[config.mk]
export PLATFORM = ihp-sg13g2
export DESIGN_NAME = aud_play_ctrl
export DESIGN_NICKNAME = d
export VERILOG_FILES = /design/src/rtl/aud_pkg.sv /design/src/rtl/aud_interp.sv /design/src/rtl/aud_play_ctrl.sv
export SDC_FILE = /design/constraint.sdc
export NUM_CORES = 1
export LEC_CHECK = 0
export ABC_AREA = 1
export ABC_CLOCK_PERIOD_IN_PS = 6280
export BUFFER_PORTS_ARGS = -buffer_cell sg13g2_buf_2
export CORE_ASPECT_RATIO = 1.2
export CORE_UTILIZATION = 47
export DETAILED_ROUTE_END_ITERATION = 6
export GPL_TIMING_DRIVEN = 0
export PLACE_DENSITY = 0.66
export SETUP_SLACK_MARGIN = 0.05
export SLEW_MARGIN = 20
export SYNTH_ARGS = -nofsm -noshare
export SYNTH_HDL_FRONTEND = slang
export SYNTH_SLANG_ARGS = --single-unit
[constraint.sdc]
create_clock -name i_bclk -period 6.28 [get_ports i_bclk]
set_input_delay 0.314 -clock i_bclk [delete_from_list [all_inputs] [get_ports i_bclk]]
set_output_delay 0.314 -clock i_bclk [all_outputs]
set_load 0.005 [all_outputs]
[src/rtl/aud_pkg.sv]
// Shared definitions for the audio playback controller: state encoding,
// default widths and the speed-factor helper.
package aud_pkg;

    localparam int ADDR_W_DEF = 20;
    localparam int DATA_W_DEF = 16;

    // Frame counter width: k runs 0..7 at most (F up to 8)
    localparam int K_W = 3;

    typedef enum logic [2:0] {
        ST_IDLE  = 3'd0,
        ST_WAIT  = 3'd1,
        ST_FETCH = 3'd2,
        ST_READY = 3'd3,
        ST_PAUSE = 3'd4
    } play_state_e;

    // Speed factor F = 2^speed (1, 2, 4, 8)
    function automatic logic [3:0] speed_factor(input logic [1:0] speed);
        return 4'd1 << speed;
    endfunction

endpackage

[src/rtl/aud_interp.sv]
// Combinational linear interpolation between the previous and current
// sample: prev + ((cur - prev) * k) >>> shift, truncated to DATA_W.
module aud_interp
    import aud_pkg::*;
#(
    parameter int DATA_W = DATA_W_DEF
) (
    input  logic [DATA_W-1:0] prev_i,
    input  logic [DATA_W-1:0] cur_i,
    input  logic [K_W-1:0]    k_i,
    input  logic [1:0]        shift_i,
    output logic [DATA_W-1:0] interp_o
);

    localparam int PW = DATA_W + K_W + 2;

    logic signed [DATA_W:0] diff;
    logic signed [PW-1:0]   diffWide;
    logic signed [PW-1:0]   kWide;
    logic signed [PW-1:0]   product;
    logic signed [PW-1:0]   scaled;

    // Signed difference one bit wider than a sample so it never overflows,
    // then a full-width product and arithmetic shift by log2(F).
    always_comb begin
        diff     = $signed({cur_i[DATA_W-1], cur_i}) - $signed({prev_i[DATA_W-1], prev_i});
        diffWide = {{(PW-DATA_W-1){diff[DATA_W]}}, diff};
        kWide    = {{(PW-K_W){1'b0}}, k_i};
        product  = diffWide * kWide;
        scaled   = product >>> shift_i;
        interp_o = DATA_W'($signed({{(PW-DATA_W){prev_i[DATA_W-1]}}, prev_i}) + scaled);
    end

endmodule

[src/rtl/aud_play_ctrl.sv]
// Audio playback controller: fetches samples from SRAM once per DAC frame
// (or every F frames in slow mode), optionally interpolates, and hands the
// sample to the player at each left half-frame start.
module aud_play_ctrl
    import aud_pkg::*;
#(
    parameter int ADDR_W = ADDR_W_DEF,
    parameter int DATA_W = DATA_W_DEF
) (
    input  logic              i_bclk,
    input  logic              i_rst_n,
    input  logic              i_daclrck,
    input  logic              i_start,
    input  logic              i_pause,
    input  logic              i_stop,
    input  logic              i_fast,
    input  logic [1:0]        i_speed,
    input  logic              i_interp,
    input  logic [ADDR_W-1:0] i_end_addr,
    output logic              o_sram_req,
    output logic [ADDR_W-1:0] o_sram_addr,
    input  logic              i_sram_ack,
    input  logic [DATA_W-1:0] i_sram_data,
    output logic [DATA_W-1:0] o_dac_data,
    output logic              o_player_en,
    output logic [2:0]        o_state,
    output logic              o_done,
    output logic              o_underrun
);

    play_state_e       state_q, state_d;
    logic [ADDR_W-1:0] addr_q, addr_d;
    logic [K_W-1:0]    k_q, k_d;
    logic [DATA_W-1:0] prev_q, prev_d;
    logic [DATA_W-1:0] cur_q, cur_d;
    logic [DATA_W-1:0] dac_q, dac_d;
    logic              underrun_q, underrun_d;
    logic              done_q, done_d;
    logic              endSeen_q, endSeen_d;
    logic              fetched_q, fetched_d;
    logic              pausePend_q, pausePend_d;
    logic [1:0]        speed_q, speed_d;
    logic              fast_q, fast_d;
    logic              interp_q, interp_d;
    logic              lrck_q, lrckDly_q;

    logic              lrckRise, lrckFall;
    logic              needFetch;
    logic              kLast;
    logic [3:0]        speedFactor;
    logic [ADDR_W:0]   nextAddr;
    logic [DATA_W-1:0] interpSample;
    logic [DATA_W-1:0] playSample;

    aud_interp #(
        .DATA_W (DATA_W)
    ) u_interp (
        .prev_i   (prev_q),
        .cur_i    (cur_q),
        .k_i      (k_q),
        .shift_i  (speed_q),
        .interp_o (interpSample)
    );

    // Frame-event helpers: edges of the registered LR clock, fetch decision,
    // slow-mode wrap point and the wide next address used for end detection.
    always_comb begin
        lrckRise    = lrck_q & ~lrckDly_q;
        lrckFall    = ~lrck_q & lrckDly_q;
        needFetch   = ~fetched_q & (i_fast | (k_q == '0));
        speedFactor = speed_factor(speed_q);
        kLast       = ({1'b0, k_q} >= (speedFactor - 4'd1));
        nextAddr    = {1'b0, addr_q} + (fast_q ? {{(ADDR_W-3){1'b0}}, speedFactor}
                                                : {{ADDR_W{1'b0}}, 1'b1});
        playSample  = (~fast_q & interp_q & (speed_q != 2'd0)) ? interpSample : cur_q;
    end

    // Playback FSM next-state and datapath updates; stop overrides every
    // other command, then pause, then start.
    always_comb begin
        state_d     = state_q;
        addr_d      = addr_q;
        k_d         = k_q;
        prev_d      = prev_q;
        cur_d       = cur_q;
        dac_d       = dac_q;
        underrun_d  = underrun_q;
        done_d      = 1'b0;
        endSeen_d   = endSeen_q;
        fetched_d   = fetched_q;
        pausePend_d = pausePend_q;
        speed_d     = speed_q;
        fast_d      = fast_q;
        interp_d    = interp_q;

        if (lrckRise) begin
            speed_d  = i_speed;
            fast_d   = i_fast;
            interp_d = i_interp;
        end

        if ((state_q != ST_IDLE) && i_stop) begin
            state_d     = ST_IDLE;
            addr_d      = '0;
            dac_d       = '0;
            pausePend_d = 1'b0;
            endSeen_d   = 1'b0;
        end else begin
            case (state_q)
                ST_IDLE: begin
                    if (i_start && !i_pause) begin
                        state_d     = ST_WAIT;
                        addr_d      = '0;
                        k_d         = '0;
                        prev_d      = '0;
                        cur_d       = '0;
                        dac_d       = '0;
                        underrun_d  = 1'b0;
                        endSeen_d   = 1'b0;
                        fetched_d   = 1'b0;
                        pausePend_d = 1'b0;
                    end
                end
                ST_WAIT: begin
                    if (i_pause) begin
                        state_d = ST_PAUSE;
                        dac_d   = '0;
                    end else if (lrckRise) begin
                        if (endSeen_q) begin
                            state_d   = ST_IDLE;
                            done_d    = 1'b1;
                            addr_d    = '0;
                            dac_d     = '0;
                            endSeen_d = 1'b0;
                        end else if (needFetch) begin
                            state_d = ST_FETCH;
                        end else begin
                            state_d = ST_READY;
                        end
                    end
                end
                ST_FETCH: begin
                    if (i_pause) begin
                        pausePend_d = 1'b1;
                    end
                    if (lrckFall) begin
                        underrun_d = 1'b1;
                    end
                    if (i_sram_ack) begin
                        cur_d     = i_sram_data;
                        prev_d    = cur_q;
                        fetched_d = 1'b1;
                        if (pausePend_q || i_pause) begin
                            state_d     = ST_PAUSE;
                            dac_d       = '0;
                            pausePend_d = 1'b0;
                        end else begin
                            state_d = ST_READY;
                        end
                    end
                end
                ST_READY: begin
                    if (i_pause) begin
                        state_d = ST_PAUSE;
                        dac_d   = '0;
                    end else if (lrckFall) begin
                        state_d   = ST_WAIT;
                        dac_d     = playSample;
                        fetched_d = 1'b0;
                        if (fast_q || kLast) begin
                            k_d = '0;
                            if (nextAddr > {1'b0, i_end_addr}) begin
                                endSeen_d = 1'b1;
                            end else begin
                                addr_d = nextAddr[ADDR_W-1:0];
                            end
                        end else begin
                            k_d = k_q + 3'd1;
                        end
                    end
                end
                ST_PAUSE: begin
                    if (i_start && !i_pause) begin
                        state_d = ST_WAIT;
                    end
                end
                default: begin
                    state_d = ST_IDLE;
                end
            endcase
        end
    end

    // State and datapath registers with asynchronous active-low reset.
    always_ff @(posedge i_bclk or negedge i_rst_n) begin
        if (!i_rst_n) begin
            state_q     <= ST_IDLE;
            addr_q      <= '0;
            k_q         <= '0;
            prev_q      <= '0;
            cur_q       <= '0;
            dac_q       <= '0;
            underrun_q  <= 1'b0;
            done_q      <= 1'b0;
            endSeen_q   <= 1'b0;
            fetched_q   <= 1'b0;
            pausePend_q <= 1'b0;
            speed_q     <= 2'd0;
            fast_q      <= 1'b0;
            interp_q    <= 1'b0;
            lrck_q      <= 1'b0;
            lrckDly_q   <= 1'b0;
        end else begin
            state_q     <= state_d;
            addr_q      <= addr_d;
            k_q         <= k_d;
            prev_q      <= prev_d;
            cur_q       <= cur_d;
            dac_q       <= dac_d;
            underrun_q  <= underrun_d;
            done_q      <= done_d;
            endSeen_q   <= endSeen_d;
            fetched_q   <= fetched_d;
            pausePend_q <= pausePend_d;
            speed_q     <= speed_d;
            fast_q      <= fast_d;
            interp_q    <= interp_d;
            lrck_q      <= i_daclrck;
            lrckDly_q   <= lrck_q;
        end
    end

    // Output decode: the request follows the FETCH state directly so a reset
    // removes it without waiting for a clock edge.
    always_comb begin
        o_state     = state_q;
        o_sram_req  = (state_q == ST_FETCH);
        o_sram_addr = addr_q;
        o_dac_data  = dac_q;
        o_player_en = (state_q == ST_WAIT) || (state_q == ST_FETCH) || (state_q == ST_READY);
        o_done      = done_q;
        o_underrun  = underrun_q;
    end

endmodule

==> Word level (Yosys, flattened, before mapping) <==
Cells that the tools add are included.
{ "word_totals": {"regBits": 85, "input_bits": 47, "out_inout_bits": 43, "elab_cells": 155} }
{ "classes": {"addsub": 5, "n_mul": 1, "magnitude_cmp": 2, "n_eq_ne": 24, "n_shift": 2, "n_mux": 67, "bitwise_logic": 11, "n_reduce_logical": 27} }
{ "ops": {"columns": ["op", "n"], "rows": [
  ["2-to-1 mux 16 bit", 12],
  ["2-to-1 mux 20 bit", 9],
  ["one-hot mux 16 bit (2 select lines)", 2],
  ["one-hot mux 16 bit (4 select lines)", 1],
  ["one-hot mux 20 bit (3 select lines)", 1],
  ["2-to-1 mux 3 bit", 12],
  ["!= test 3 bit, second input constant", 9],
  ["2-to-1 mux 1 bit", 22],
  ["adder 20 x 4 -> 21 bit", 1],
  ["greater-than comparator 21 x 20 -> 1 bit", 1],
  ["multiplier 17 x 4 -> 21 bit", 1],
  [">>> shifter 21 x 2 -> 16 bit", 1],
  ["subtractor 16 x 16 -> 17 bit", 1],
  ["adder 16 bit", 1],
  ["!= test 4 bit, second input constant", 3],
  ["one-hot mux 3 bit (4 select lines)", 1],
  ["AND reduction 4 bit", 3],
  ["!= test 3 x 1 -> 1 bit, second input constant", 3],
  ["AND reduction 9 bit", 1],
  ["nonzero test 3 bit", 3],
  ["AND reduction 8 bit", 1],
  ["AND reduction 7 bit", 1],
  ["equality test 3 x 2 -> 1 bit, second input constant", 2],
  ["logical NOT 3 bit", 2],
  ["other kinds (26)", 45]
]} }

==> Longest topological paths before layout <==
Gate-level depths: netlist of run 1.
{ "depth": {"depth_word": 10, "ltp_mapped": 46} }

==> By module <==
Synthesis of run 1 repeated with hierarchy kept, for this count alone.
{ "hier_totals": {"hier_cells": 1343, "area_unflattened_um2": 15297.0} }
{ "modules_own_cells": {"columns": ["mod", "n_inst", "cells_each", "area_per_inst_um2", "seq_area_each_um2"], "rows": [
  ["aud_play_ctrl", 1, 637, 9059.1, 4164.0],
  ["aud_interp", 1, 706, 6237.8, 0.0]
]} }

==> Worst setup path after synthesis of run 1 <==
OpenSTA, ideal clock, no wires.
{ "synth_timing": {"path_kind": "flip-flop to flip-flop", "startpoint": "register speed_q[1]", "endpoint": "register addr_q[6], in the netlist o_sram_addr[6]", "setup_time_ns": 0.127, "t_arrival_ns": 2.901, "required_ns": 6.153, "slack_ns": 3.253, "path_stages_with_launch": 45, "n_path_buf": 2, "period_less_slack_ns": 3.027, "path_cell_list": "dfrbpq_1 -> buf_4 -> inv_4 -> nor2_1 -> nand2_1 -> xnor2_1 -> a21oi_2 -> nor2b_2 -> a21oi_2 -> nor2_1 -> inv_2 -> nor2_2 -> inv_2 -> nor2_2 -> inv_1 -> nor2_2 -> inv_2 -> nor2_2 -> (+9 left out) -> nor2_2 -> inv_1 -> nor2_2 -> inv_2 -> nor2_2 -> inv_1 -> nor3_2 -> nand2_2 -> nor2_1 -> nor2b_1 -> inv_1 -> a22oi_1 -> o21ai_1 -> nand2_1 -> a21oi_2 -> buf_8 -> nand3_1 -> o21ai_1"} }
{ "synth_between": {"elab_chain_len": 9, "elab_cells_between_ends": 16, "classes_between": "add/sub: 2; order compare: 2; eq/ne: 2; shift: 1; mux: 7; reduce/logical: 2"} }
{ "synth_lines": {"columns": ["element", "line_no", "source"], "rows": [
  ["start, declared", "aud_play_ctrl.sv:42", "logic [1:0] speed_q, speed_d;"],
  ["start signal, assigned", "aud_play_ctrl.sv:225", "speed_q <= speed_d;"],
  ["left shift 1 x 2 -> 4 bit *", "aud_pkg.sv:21", "return 4'd1 << speed;"],
  ["parallel branches: the longest is 8 deep, another holds adder 20 x 4 -> 21 bit", null, null],
  ["end signal, assigned", "aud_play_ctrl.sv:215", "addr_q <= addr_d;"],
  ["end, declared", "aud_play_ctrl.sv:32", "logic [ADDR_W-1:0] addr_q, addr_d;"]
]} }
Every way passes the cells marked *. The select of a mux whose other input is x is not followed.
A chain may end at the register's enable or synchronous reset.

==> Worst setup path in the final report of run 1 <==
{ "layout_timing": {"startpoint": "register speed_q[1]", "endpoint": "register addr_q[1], in the netlist o_sram_addr[1]"} }
The elaborated chain is that of the path after synthesis.

==> flow_summary.json, run 1 <==
{
  "status": "complete, but fails checks",
  "violations": "fanout limit",
  "rows": 51,
  "synth_top_area_cell": "dfrbpq_1",
  "synth_top_area_share_pct": 27.82,
  "n_antenna_cell": 0,
  "port_buffers": 87,
  "cts_setup_buffers": 0,
  "ys_types": 33,
  "tightest_slew_ns": 0.4554,
  "setup_viol": 0,
  "hp-class": "in -> reg",
  "initial_core_util_pct": 47.85,
  "synth.area.top_cells": "dfrbpq_1 (28%), nand3_1 (12%), nand2_1 (12%), inv_1 (6.8%), o21ai_1 (6.5%)",
  "coreArea_um2": 31280,
  "critPathKind": "reg -> reg",
  "setup_tns_ns": 0,
  "dp_hpwl_mm": 29.77,
  "maxSlewHeadroom_pct": 81.84,
  "htree_levels": 4,
  "drt_iter0_drc": 631,
  "grt_pass1_wl_mm": 54.85,
  "crit_fanout": 8,
  "endpoint_kind": "flip-flop",
  "slowest_stage": "a21oi_2",
  "synthCells": 1315,
  "peakVddDrop_v": 0.004747,
  "hold_violations": 0,
  "drt_first_pass_iters": 5,
  "grt_usage_pct": 10.28,
  "cts_resized": 0,
  "final_cell_mix": "nand2_1 (243), nand3_1 (198), inv_1 (197)",
  "grt_max_degree": 17,
  "timing.hold.ws_ns": 0.1090,
  "io_pins": 90,
  "yosysWarnings": 1,
  "grt_use_metal4_pct": 0.4559,
  "taps": 0,
  "grt_busiest_layer": "Metal2",
  "place.gp.congestion": 0.5261,
  "use_metal2_pct": 27.43,
  "clock_latency_ns": 0.30,
  "drv_fanout": 1,
  "vias": 8818,
  "synth-main-ff-cell": "dfrbpq_1",
  "cp_top_family": "simple AND/OR/NAND/NOR gates",
  "drv_cap": 0,
  "powerDensity_nw_per_um2": 113.3,
  "clock_path_buffers": 2,
  "nNetsFinal": 1519,
  "grt_remaining_overflow": 0,
  "fin_skew_ns": 0.008672,
  "required_ns": 6.44,
  "max_freq_mhz": 250.9,
  "cts_made_buffers": 17,
  "use_metal3_pct": 14.56,
  "synth_area_um2": 14970,
  "area_delta_synth_final_pct": 13.15,
  "wirelength_mm": 34.94,
  "syn_nets": 1362,
  "synth.avg_cell_area_um2": 11.38,
  "cp-start-kind": "flip-flop",
  "die_area_um2": 45610,
  "ff_latch_area_um2": 4164,
  "multi_input_area_um2": 9061,
  "ys_seq_area_share_pct": 27.82,
  "slowest_delay_ns": 0.21,
  "cts_hold_buf": 0,
  "arrival_ns": 4.14,
  "wl_per_cell_um": 23.59,
  "die_h_um": 230.5,
  "die_w_um": 197.9,
  "min_period_over_period_pct": 63.47,
  "grt_pass1_vias": 8510,
  "cpMostUsedCell": "nor2_2",
  "fillers": 1923,
  "leakage_nw": 968.7,
  "drc": 0,
  "final_common_cell": "nand2_1",
  "clock_sinks": 85,
  "r2r_slack_ns": 2.29,
  "drive_gt1_share_pct": 16.68,
  "synth.ff_latch_count": 85,
  "slew_violations": 0,
  "cts_tree": "done",
  "root_buffer": "buf_8",
  "via_per_inst": 5.954,
  "ant_nets": 0,
  "rsz0062_at_grt": "false",
  "layout_min_cycle_time_ns": 3.986,
  "path_buf_inv": 16,
  "clk_pin_slew_ns": 0.03,
  "antenna_found_initial": 0
}
==> flip-flops by register name, summed over array words and instances (netlist names), 2 cells and up <==
signal       flops
prev_q          16
o_dac_data      16
cur_q           16
speed_q          2
k_q              3
o_state          3
o_sram_addr     20
==> Yosys cell counts, types with 5 or more instances <==
| cell | count |
|---|---|
| a21o_1 | 10 |
| a21oi_1 | 47 |
| a21oi_2 | 9 |
| a22oi_1 | 21 |
| buf_1 | 19 |
| buf_8 | 14 |
| dfrbpq_1 | 85 |
| inv_1 | 186 |
| inv_2 | 15 |
| nand2_1 | 243 |
| nand2_2 | 57 |
| nand2b_1 | 42 |
| nand3_1 | 198 |
| nand3b_1 | 6 |
| nor2_1 | 94 |
| nor2_2 | 29 |
| nor2b_1 | 17 |
| nor2b_2 | 5 |
| nor3_1 | 12 |
| o21ai_1 | 108 |
| xnor2_1 | 56 |
| xor2_1 | 16 |
==> cell type report <==
| type | count | area share, % |
|---|---|---|
| Buffer | 41 | 3.321 |
| Timing Repair Buffer | 138 | 6.846 |
| Sequential cell | 85 | 24.59 |
| Clock inverter | 11 | 0.3535 |
| Multi-Input combinational cell | 984 | 53.50 |
| Inverter | 205 | 6.964 |
| Clock buffer | 17 | 4.425 |
==> layer usage <==
metal / routed length [um] / vias to the layer above
Metal5: 31 / -
Metal4: 2227 / 7
Metal3: 13860 / 288
Metal2: 18830 / 3925
Metal1: - / 4598
==> report_power, final <==
| group | internal [mW] | switching, mW |
|---|---|---|
| combinational | 0.186 | 0.377 |
| clock | 0.386 | 0.181 |
| sequential | 0.773 | 0.0145 |
| total | 1.35 | 0.572 |
==> kinds of logic after synthesis <==
kind of cell | synth area share [%]
buf+inv | 11.64
mux | 0.1212
compound gates | 12.74
simple gates | 40.70
flops | 27.82
xor+xnor | 6.983
==> final timing paths <==
check | depth (start not counted) | end | from
setup / recovery | 42 | o_sram_addr[1]$_DFFE_PN0P_ | speed_q[1]$_DFFE_PN0P_
hold / removal | 1 | lrck_q$_DFF_PN0_ | i_daclrck
setup reg to reg | 42 | o_sram_addr[1]$_DFFE_PN0P_ | speed_q[1]$_DFFE_PN0P_
hold reg to reg | 0 | lrckDly_q$_DFF_PN0_ | lrck_q$_DFF_PN0_
max in group asynchronous | 4 | cur_q[10]$_DFFE_PN0P_ | i_rst_n
min in group asynchronous | 2 | speed_q[1]$_DFFE_PN0P_ | i_rst_n
==> metrics by stage <==
stage          setup WS, ns  std cells  util [%]  total power, mW  area [um2]
6_report              2.294       1481     54.15            1.919       16940
2_1_floorplan         3.253       1315         -            1.158       14970
5_1_grt               1.869       1481     54.15            2.012       16940
3_5_place_dp          2.279       1453     51.56            1.355       16130
4_1_cts               2.259       1481     54.15            1.928       16940
3_3_place_gp          2.601       1402     50.38            1.310       15760
No activity file was read; power rests on OpenSTA's default activity.
==> run 2: changes to the inputs <==
Settings changed: ABC_CLOCK_PERIOD_IN_PS 6280 to 3490, PLACE_DENSITY 0.66 to 0.68.
Clock period 6.28 ns to 3.49 ns, I/O delays scaled along.
==> flow_summary.json, run 2 (synthesis results as in run 1) <==
{
  "tightest_slew_ns": 0.4635,
  "fin_cells": 1580,
  "hold_violations": 0,
  "drc": 0,
  "layout_min_cycle_time_ns": 3.550,
  "grt_usage_pct": 10.49,
  "dp_hpwl_mm": 29.70,
  "min_period_over_period_pct": 101.7,
  "area_delta_synth_final_pct": 21.47,
  "nNetsFinal": 1618,
  "die_w_um": 197.9,
  "clock_latency_ns": 0.30,
  "path_buf_inv": 5,
  "rows": 51,
  "grt_pass1_vias": 8604,
  "slowest_stage": "dfrbpq_2",
  "port_buffers": 87,
  "peakVddDrop_v": 0.004840,
  "arrival_ns": 3.73,
  "grt_pass1_wl_mm": 55.72,
  "powerDensity_nw_per_um2": 204.3,
  "coreArea_um2": 31280,
  "io_pins": 90,
  "vias": 9327,
  "maxSlewHeadroom_pct": 81.52,
  "slowest_delay_ns": 0.21,
  "antenna_found_initial": 0,
  "rsz0062_at_grt": "true",
  "final_cell_mix": "nand2_1 (209), nand3_1 (198), inv_1 (187)",
  "ant_nets": 0,
  "drv_fanout": 1,
  "grt_max_degree": 17,
  "n_antenna_cell": 0,
  "cts_tree": "done",
  "drive_gt1_share_pct": 21.52,
  "clk_pin_slew_ns": 0.03,
  "place.gp.congestion": 0.5415,
  "clock_sinks": 85,
  "cpMostUsedCell": "nand2_2",
  "max_freq_mhz": 281.7,
  "cp-start-kind": "flip-flop",
  "clock_path_buffers": 2,
  "leakage_nw": 916.0,
  "final_common_cell": "nand2_1",
  "wl_per_cell_um": 23.63,
  "largest_register_ffs": 20,
  "htree_levels": 4,
  "initial_core_util_pct": 47.85,
  "cts_made_buffers": 17,
  "die_h_um": 230.5,
  "postLayoutCoreUtil_pct": 58.13,
  "taps": 0,
  "slew_violations": 0,
  "wirelength_mm": 37.34,
  "cp_top_family": "simple AND/OR/NAND/NOR gates",
  "critPathKind": "reg -> reg",
  "fin_skew_ns": 0.004571,
  "fillers": 1813,
  "endpoint_kind": "flip-flop",
  "crit_fanout": 4,
  "violations": "fanout limit, setup timing",
  "timing.hold.ws_ns": 0.04308,
  "die_area_um2": 45610,
  "pre_cts_slack_ns": -0.4839,
  "hp-class": "in -> reg",
  "dp_cells": 1454,
  "grt_remaining_overflow": 0,
  "drv_cap": 0,
  "required_ns": 3.67,
  "setup_viol": 3,
  "power.total_mw": 3.713,
  "root_buffer": "buf_8",
  "setup_slack_ns": -0.05981,
  "status": "complete, but fails checks",
  "via_per_inst": 5.903,
  "drt_first_pass_iters": 4,
  "drt_iter0_drc": 761
}
==> run 2: worst paths after layout <==
kind / startpoint / slack, ns / to / cells after the start
max: cur_q[2]$_DFFE_PN0P_ / -0.06 / o_dac_data[14]$_DFFE_PN0P_ / 36
min: i_speed[1] / 0.04 / speed_q[1]$_DFFE_PN0P_ / 3
max reg2reg: cur_q[2]$_DFFE_PN0P_ / -0.06 / o_dac_data[14]$_DFFE_PN0P_ / 36
min reg2reg: lrck_q$_DFF_PN0_ / 0.20 / lrckDly_q$_DFF_PN0_ / 0
max in group asynchronous: i_rst_n / 2.41 / cur_q[0]$_DFFE_PN0P_ / 5
min in group asynchronous: i_rst_n / 0.25 / prev_q[7]$_DFFE_PN0P_ / 2
==> run 2: timing repair <==
item | CTS | global route
setup endpoints to repair | 25 | 29
setup buffers | 22 | 77
hold endpoints to repair | 1 | 0
resized for setup | 27 | 77
pin swaps | 22 | 83
hold buffers | 1 | 0
==> run 2: worst min-delay path, cell delays in order <==
cell and delay [ns]:
buf_2 0.06, nand2_1 0.03, o21ai_1 0.04
==> run 2: cell type report <==
class                      count  area [um2]  share of cell area, %
buffer                        41       615.1                  3.383
clock buffer                  17       749.3                  4.122
clock inverter                11       59.88                 0.3293
inverter                     205        1198                  6.587
multi-input combinational    984        9288                  51.09
sequential                    85        4173                  22.95
timing repair buffer         237        2097                  11.54
==> run 2: per-layer routing <==
metal   vias up  routed length (um)  GRT usage, %
Metal1     4804                   -             -
Metal2     4146               19320         27.36
Metal3      371               14290         14.63
Metal4        6                3707         1.358
Metal5        -                  33             0
==> run 2: power by group <==
group	total, mW	switching (mW)	internal [mW]
logic	1.26	0.741	0.518
clock network	1.03	0.339	0.695
registers	1.42	0.0278	1.39
total	3.71	1.11	2.60
==> run 2: stage by stage <==
step	instance area [um2]	TNS, ns
3_5_place_dp	16130	-8.500
3_3_place_gp	15760	-2.701
5_1_grt	18180	-3.390
6_report	18180	-0.1090
2_1_floorplan	14970	0
4_1_cts	17240	0
